`src/rtl/zigzag_pkg.sv`:
```
// ---------------------------------------------------------------------------
// zigzag_pkg
// Shared definitions for the rail-fence encryptor and decryptor:
//   - state_e        : controller states (COLLECT, EMIT, DONE)
//   - KEY_RAIL2/3    : key values that select the 2- and 3-rail mappings
//   - DEFAULT_TOKEN  : in-band character that starts encryption
// ---------------------------------------------------------------------------
package zigzag_pkg;

  typedef enum logic [1:0] {
    ST_COLLECT = 2'd0,
    ST_EMIT    = 2'd1,
    ST_DONE    = 2'd2
  } state_e;

  localparam int unsigned KEY_RAIL2 = 2;
  localparam int unsigned KEY_RAIL3 = 3;

  localparam logic [7:0] DEFAULT_TOKEN = 8'hFA;

endpackage

```
`src/rtl/zigzag_encryption_if.sv`:
```
// ---------------------------------------------------------------------------
// zigzag_encryption_if
// Character stream bundle between a plaintext source and the encryptor.
//   data_i/valid_i/key : plaintext character, qualifier, rail count
//   busy/data_o/valid_o: ciphertext emission status and output stream
// master = source / sink side, slave = encryptor side.
// ---------------------------------------------------------------------------
interface zigzag_encryption_if #(
  parameter int D_WIDTH   = 8,
  parameter int KEY_WIDTH = 16
);
  logic [D_WIDTH-1:0]   data_i;
  logic                 valid_i;
  logic [KEY_WIDTH-1:0] key;
  logic                 busy;
  logic [D_WIDTH-1:0]   data_o;
  logic                 valid_o;

  modport master (
    output data_i, valid_i, key,
    input  busy, data_o, valid_o
  );

  modport slave (
    input  data_i, valid_i, key,
    output busy, data_o, valid_o
  );
endinterface

```
`src/rtl/zigzag_index_map.sv`:
```
// ---------------------------------------------------------------------------
// zigzag_index_map
// Combinational map from ciphertext position p to plaintext buffer index src
// for a message of n characters.
//   n_i   : message length
//   key_i : rail count (2 or 3 select a zigzag, anything else passes through)
//   p_i   : ciphertext position, 0 .. n-1
//   src_o : plaintext index to read
// ---------------------------------------------------------------------------
module zigzag_index_map
  import zigzag_pkg::*;
#(
  parameter int KEY_WIDTH = 16
) (
  input  logic [KEY_WIDTH-1:0] n_i,
  input  logic [KEY_WIDTH-1:0] key_i,
  input  logic [KEY_WIDTH-1:0] p_i,
  output logic [KEY_WIDTH-1:0] src_o
);

  // Rail sizes. Two rails: even positions then odd positions.
  // Three rails: row 0 holds every 4th char, row 1 every odd char, row 2 the
  // chars at 4k+2.
  logic [KEY_WIDTH-1:0] r2_c0;
  logic [KEY_WIDTH-1:0] r3_c0;
  logic [KEY_WIDTH-1:0] r3_c1;

  assign r2_c0 = (n_i + KEY_WIDTH'(1)) >> 1;
  assign r3_c0 = (n_i + KEY_WIDTH'(3)) >> 2;
  assign r3_c1 = n_i >> 1;

  always_comb begin
    src_o = p_i;
    if (key_i == KEY_WIDTH'(KEY_RAIL2)) begin
      if (p_i < r2_c0) src_o = p_i << 1;
      else             src_o = ((p_i - r2_c0) << 1) + KEY_WIDTH'(1);
    end else if (key_i == KEY_WIDTH'(KEY_RAIL3)) begin
      if (p_i < r3_c0)                src_o = p_i << 2;
      else if (p_i < r3_c0 + r3_c1)   src_o = ((p_i - r3_c0) << 1) + KEY_WIDTH'(1);
      else                            src_o = ((p_i - r3_c0 - r3_c1) << 2) + KEY_WIDTH'(2);
    end
  end

endmodule

```
`src/rtl/zigzag_encryption.sv`:
```
// ---------------------------------------------------------------------------
// zigzag_encryption
// Rail-fence encryptor. Buffers plaintext until the start token arrives,
// then streams the ciphertext one character per clock.
//   clk   : system clock
//   rst_n : synchronous active-low reset
//   bus   : zigzag_encryption_if.slave
//           in : data_i, valid_i, key (sampled on the token cycle)
//           out: busy, data_o, valid_o (data_o is 0 whenever valid_o is 0)
// ---------------------------------------------------------------------------
module zigzag_encryption
  import zigzag_pkg::*;
#(
  parameter int                 D_WIDTH                = 8,
  parameter int                 KEY_WIDTH              = 16,
  parameter int                 MAX_NOF_CHARS          = 50,
  parameter logic [D_WIDTH-1:0] START_ENCRYPTION_TOKEN = D_WIDTH'(DEFAULT_TOKEN)
) (
  input  logic                 clk,
  input  logic                 rst_n,
  zigzag_encryption_if.slave   bus
);

  localparam int AW = (MAX_NOF_CHARS > 1) ? $clog2(MAX_NOF_CHARS) : 1;

  state_e               state_q, state_d;
  logic [KEY_WIDTH-1:0] n_q, n_d;
  logic [KEY_WIDTH-1:0] idx_q, idx_d;
  logic [KEY_WIDTH-1:0] key_q, key_d;
  logic                 busy_q, busy_d;
  logic                 valid_q, valid_d;
  logic [D_WIDTH-1:0]   data_q, data_d;

  logic [D_WIDTH-1:0]   buf_q [MAX_NOF_CHARS];
  logic                 buf_we;
  logic                 buf_clr;
  logic [AW-1:0]        buf_wa;

  logic [KEY_WIDTH-1:0] src;
  logic [AW-1:0]        src_a;

  zigzag_index_map #(.KEY_WIDTH(KEY_WIDTH)) u_map (
    .n_i   (n_q),
    .key_i (key_q),
    .p_i   (idx_q),
    .src_o (src)
  );

  // src < n <= MAX_NOF_CHARS, so only the low AW bits are meaningful.
  assign src_a  = src[AW-1:0];
  assign buf_wa = n_q[AW-1:0];

  logic unused_src_hi;
  assign unused_src_hi = &{1'b0, src};

  always_comb begin
    state_d = state_q;
    n_d     = n_q;
    idx_d   = idx_q;
    key_d   = key_q;
    busy_d  = busy_q;
    valid_d = valid_q;
    data_d  = data_q;
    buf_we  = 1'b0;
    buf_clr = 1'b0;
    case (state_q)
      ST_COLLECT: begin
        if (bus.valid_i) begin
          if (bus.data_i == START_ENCRYPTION_TOKEN) begin
            key_d   = bus.key;
            idx_d   = '0;
            busy_d  = 1'b1;
            state_d = ST_EMIT;
          end else if (n_q < KEY_WIDTH'(MAX_NOF_CHARS)) begin
            buf_we = 1'b1;
            n_d    = n_q + KEY_WIDTH'(1);
          end
        end
      end
      ST_EMIT: begin
        if (idx_q < n_q) begin
          valid_d = 1'b1;
          data_d  = buf_q[src_a];
          idx_d   = idx_q + KEY_WIDTH'(1);
        end else begin
          valid_d = 1'b0;
          data_d  = '0;
          state_d = ST_DONE;
        end
      end
      ST_DONE: begin
        busy_d  = 1'b0;
        n_d     = '0;
        idx_d   = '0;
        buf_clr = 1'b1;
        state_d = ST_COLLECT;
      end
      default: state_d = ST_COLLECT;
    endcase
  end

  always_ff @(posedge clk) begin
    if (!rst_n) begin
      state_q <= ST_COLLECT;
      n_q     <= '0;
      idx_q   <= '0;
      key_q   <= '0;
      busy_q  <= 1'b0;
      valid_q <= 1'b0;
      data_q  <= '0;
    end else begin
      state_q <= state_d;
      n_q     <= n_d;
      idx_q   <= idx_d;
      key_q   <= key_d;
      busy_q  <= busy_d;
      valid_q <= valid_d;
      data_q  <= data_d;
    end
  end

  // Buffer is cleared between messages so a short message never exposes
  // characters left over from a longer one.
  always_ff @(posedge clk) begin
    for (int i = 0; i < MAX_NOF_CHARS; i++) begin
      if (!rst_n || buf_clr)
        buf_q[i] <= '0;
      else if (buf_we && buf_wa == AW'(i))
        buf_q[i] <= bus.data_i;
    end
  end

  assign bus.busy    = busy_q;
  assign bus.valid_o = valid_q;
  assign bus.data_o  = data_q;

endmodule
```
`src/flat_wrapper.sv`:
```
// flat-port wrapper written by rule: the top's interface ports become plain ports
module zigzag_encryption_flat import zigzag_pkg::*;
#(
  parameter int                 D_WIDTH                = 8,
  parameter int                 KEY_WIDTH              = 16,
  parameter int                 MAX_NOF_CHARS          = 50,
  parameter logic [D_WIDTH-1:0] START_ENCRYPTION_TOKEN = D_WIDTH'(DEFAULT_TOKEN)
)
  (clk, rst_n, bus_data_i, bus_valid_i, bus_key, bus_busy, bus_data_o, bus_valid_o);
  zigzag_encryption_if #(.D_WIDTH(D_WIDTH), .KEY_WIDTH(KEY_WIDTH)) bus_i ();
  input  logic clk;
  input  logic rst_n;
  input wire logic [$bits(bus_i.data_i)-1:0] bus_data_i;
  input wire logic [$bits(bus_i.valid_i)-1:0] bus_valid_i;
  input wire logic [$bits(bus_i.key)-1:0] bus_key;
  output wire logic [$bits(bus_i.busy)-1:0] bus_busy;
  output wire logic [$bits(bus_i.data_o)-1:0] bus_data_o;
  output wire logic [$bits(bus_i.valid_o)-1:0] bus_valid_o;
  assign bus_i.data_i = bus_data_i;
  assign bus_i.valid_i = bus_valid_i;
  assign bus_i.key = bus_key;
  assign bus_busy = bus_i.busy;
  assign bus_data_o = bus_i.data_o;
  assign bus_valid_o = bus_i.valid_o;
  zigzag_encryption #(.D_WIDTH(D_WIDTH), .KEY_WIDTH(KEY_WIDTH), .MAX_NOF_CHARS(MAX_NOF_CHARS), .START_ENCRYPTION_TOKEN(START_ENCRYPTION_TOKEN)) u_core (.clk(clk), .rst_n(rst_n), .bus(bus_i));
endmodule
```
`config.mk`:
```
export PLATFORM = ihp-sg13g2
export DESIGN_NAME = zigzag_encryption_flat
export DESIGN_NICKNAME = d
export VERILOG_FILES = /design/src/rtl/zigzag_pkg.sv /design/src/rtl/zigzag_encryption_if.sv /design/src/rtl/zigzag_index_map.sv /design/src/rtl/zigzag_encryption.sv /design/src/flat_wrapper.sv
export SDC_FILE = /design/constraint.sdc
export NUM_CORES = 1
export LEC_CHECK = 0
export BUFFER_PORTS_ARGS = -buffer_cell sg13g2_buf_2
export CELL_PAD_IN_SITES_DETAIL_PLACEMENT = 1
export CELL_PAD_IN_SITES_GLOBAL_PLACEMENT = 2
export CORE_MARGIN = 20
export CORE_UTILIZATION = 30
export DETAILED_ROUTE_END_ITERATION = 6
export PLACE_DENSITY_LB_ADDON = 0.1
export SYNTH_ARGS = -nofsm -noshare
export SYNTH_HDL_FRONTEND = slang
export SYNTH_HIERARCHICAL = 1
export SYNTH_SLANG_ARGS = --single-unit
```
`constraint.sdc`:
```
create_clock -name clk -period 8.55 [get_ports clk]
set_input_delay 1.71 -clock clk [delete_from_list [all_inputs] [get_ports clk]]
set_output_delay 1.71 -clock clk [all_outputs]
set_load 0.005 [all_outputs]
```
==> out/metrics.cfg <==
[route]
number_of_optimization_iterations_in_the_first_detailed_route_pass=5
detail_route.wl_per_cell_um=33.7
post_drt_via_cell_ratio=6.07
postRouteWirelength_mm=128
drc=0
final_antenna_net_count=0
wl_metal4_mm=1.73
detailroute.via_count=23030
detail_route.wirelength.metal2_mm=69.6
metal3_length_mm=56.6
dr.first_iter.drc_count=1050

[power_and_ir_drop]
power.internal_w=0.00435
share_of_total_power_in_the_clock_network_pct=40.4
powerDensity_nw_per_um2=93.3
static-leakage-power_nw=6730
netSwitchingFraction_pct=16.4
power.sequential.fraction_pct=56.2
worst_ir_drop_vdd_uv=1840
net-switching-power_w=0.000856
comb_power_share_pct=3.5

[setup_path]
slowest_delay_ps=880
setup_crit_start_kind=flip-flop
crit_arrival_ps=6060
kind_of_end_point_of_the_critical_path=flip-flop
crit_path_max_fanout=8
slowest_stage=a221oi_1
critical_path_class=reg -> reg
critPathRequiredTime_ps=8760
cp_common_cell=buf_1

[timing]
rsz0062_at_grt=false
final-hold-violation-count=0
timing.max_slew.rel_slack_pct=55.2
finalCriticalPeriod_ps=5850
fin_crit_sh_pct=68.4
setup_skew_ps=15.2
maxClockFrequency_ghz=0.171
drv_slew=0
finalSetupTns_ps=0
number_of_max_fanout_violations_in_the_final_report=1
worstMarginPinSlew_ps=1120
final-setup-viol-count=0

[hold_path]
holdCritPathClass=reg -> reg

[floorplanning]
initial_utilization_pct=30.4
taps=0
floorplan.die_area_um2=201000
die_height_um=449
design.core.area_um2=165000
row_count=107
die_boundary_width_um=449
io_pins=37

[place]
gp_routability_congestion=0.481
dp_hpwl_mm=102
dp_cells=3715
placement.io_buffers=36
detailed_place.area_um2=52200

[cts]
tritoncts.num_buffers=75
cts.repair.resized=0
tritoncts_num_sinks=460
post_cts_hold_buffer_count=0
post-cts-setup-buffer-count=0
worstSkewPairLatency_ps=340
tritoncts=built
root_buffer_selected_by_cts=buf_16
clock_tree.htree_level_count=4
clk_path_buf_depth=3
cts.clk_slew.worst_paths_ps=30

[run]
drv.max_cap_violation_count=0

[finish]
fin_nets=3819
final_area_um2=55900
non_filler_cells_in_the_finished_layout=3797
fill_cells=11878
n_antenna_cell=0
seqCellArea_um2=22500
area.growth.synth_to_final_pct=11.5
share_of_layout_cells_above_drive_strength_1_pct=3.40
multi_input_area_um2=22900

[status]
failed_checks=fanout limit
outcome=complete, but fails checks

[synth]
postSynthCellCount=3243
postSynthAreaPerCell_um2=15.5
syn-cell-area_um2=50100
synthesis.yosys.warnings=19

[global_route]
global_route_wire_length_before_repair_mm=191
grt_pass1_vias=24774
pin_count_of_the_biggest_net_entering_global_routing=17
antenna_violations_before_repair=0
grt.overflow.total=0
global_route.usage.total_pct=8.18

## path summary, 6_finish.rpt
path / slack, ps / startpoint / endpoint / cells past startpoint
max: 2700 / u_core/n_q[1]$_SDFFE_PN0P_ / u_core/bus.data_o[0]$_SDFFE_PN0P_ / 28
min: 290 / u_core/buf_q[48][6]$_SDFFCE_PN0P_ / u_core/buf_q[48][6]$_SDFFCE_PN0P_ / 2
max reg2reg: 2700 / u_core/n_q[1]$_SDFFE_PN0P_ / u_core/bus.data_o[0]$_SDFFE_PN0P_ / 28
min reg2reg: 290 / u_core/buf_q[48][6]$_SDFFCE_PN0P_ / u_core/buf_q[48][6]$_SDFFCE_PN0P_ / 2
## metal layers
layer   global-route usage, %  vias to the layer above  part of all wire, %
Metal5                      0                        -                    0
Metal1                      -                    12006                    -
Metal2                   20.2                    10760                   54
Metal4                 0.0618                        0                  1.4
Metal3                   13.1                      264                   44
## layout by cell type (no fill, tap or decap), types with 20 or more instances in the layout
master / n
buf_16: 81
inv_1: 74
nand2_1: 885
buf_2: 36
buf_1: 370
and2_1: 26
mux4_1: 98
a22oi_1: 30
nor2b_1: 36
xnor2_1: 40
nor3_1: 48
tiehi: 460
a221oi_1: 33
a21o_1: 20
o21ai_1: 565
a21oi_1: 113
nand2b_1: 54
dfrbpq_1: 460
nor2_1: 157
mux2_1: 20
nand3_1: 87
## area by class of cell
type | instances | area share, %
clock buffers | 81 | 6.57
clock inverters | 1 | 0.0195
inverters | 74 | 0.720
multi-input cells | 2315 | 41.0
flip-flops and latches | 460 | 40.3
tie cells | 460 | 5.97
repair buffers | 406 | 5.39
## power groups by stage
stage / logic [W] / registers (W) / clock network [W]
2_1_floorplan: 0.000131 / 0.00295 / 0
3_5_place_dp: 0.000181 / 0.00295 / 0
3_3_place_gp: 0.000179 / 0.00295 / 0
6_report: 0.000181 / 0.00293 / 0.00211
5_1_grt: 0.000206 / 0.00293 / 0.00222
4_1_cts: 0.000181 / 0.00293 / 0.00214
## metrics by stage
| stage | setup WS, ps | hold WS (ps) | total power, W | util (%) |
|---|---|---|---|---|
| finish | 2700 | 286 | 0.00522 | 33.8 |
| floorplan | 4830 | 265 | 0.00308 | - |
| CTS | 2660 | 289 | 0.00525 | 33.8 |
| global route | 2120 | 302 | 0.00535 | 33.8 |
| detailed placement | 2660 | 281 | 0.00313 | 31.6 |
| global placement | 2730 | 278 | 0.00313 | 31.6 |
## state kept, by name (all words and copies together), names as in the netlist
name                flops
u_core/buf_q          400
u_core/bus.busy         1
u_core/bus.data_o       8
u_core/bus.valid_o      1
u_core/idx_q           16
u_core/key_q           16
u_core/n_q             16
u_core/state_q          2
## worst max-delay path, delay by kind of cell (launching register included)
kind | cells | cell delay [ps]
AND/OR/NAND/NOR | 9 | 1210
AO/OA/AOI/OAI | 11 | 2400
buffers and inverters | 5 | 1350
XOR/XNOR | 1 | 100
multiplexers | 2 | 420
flip-flops | 1 | 200
No activity file was read; power rests on OpenSTA's default activity.
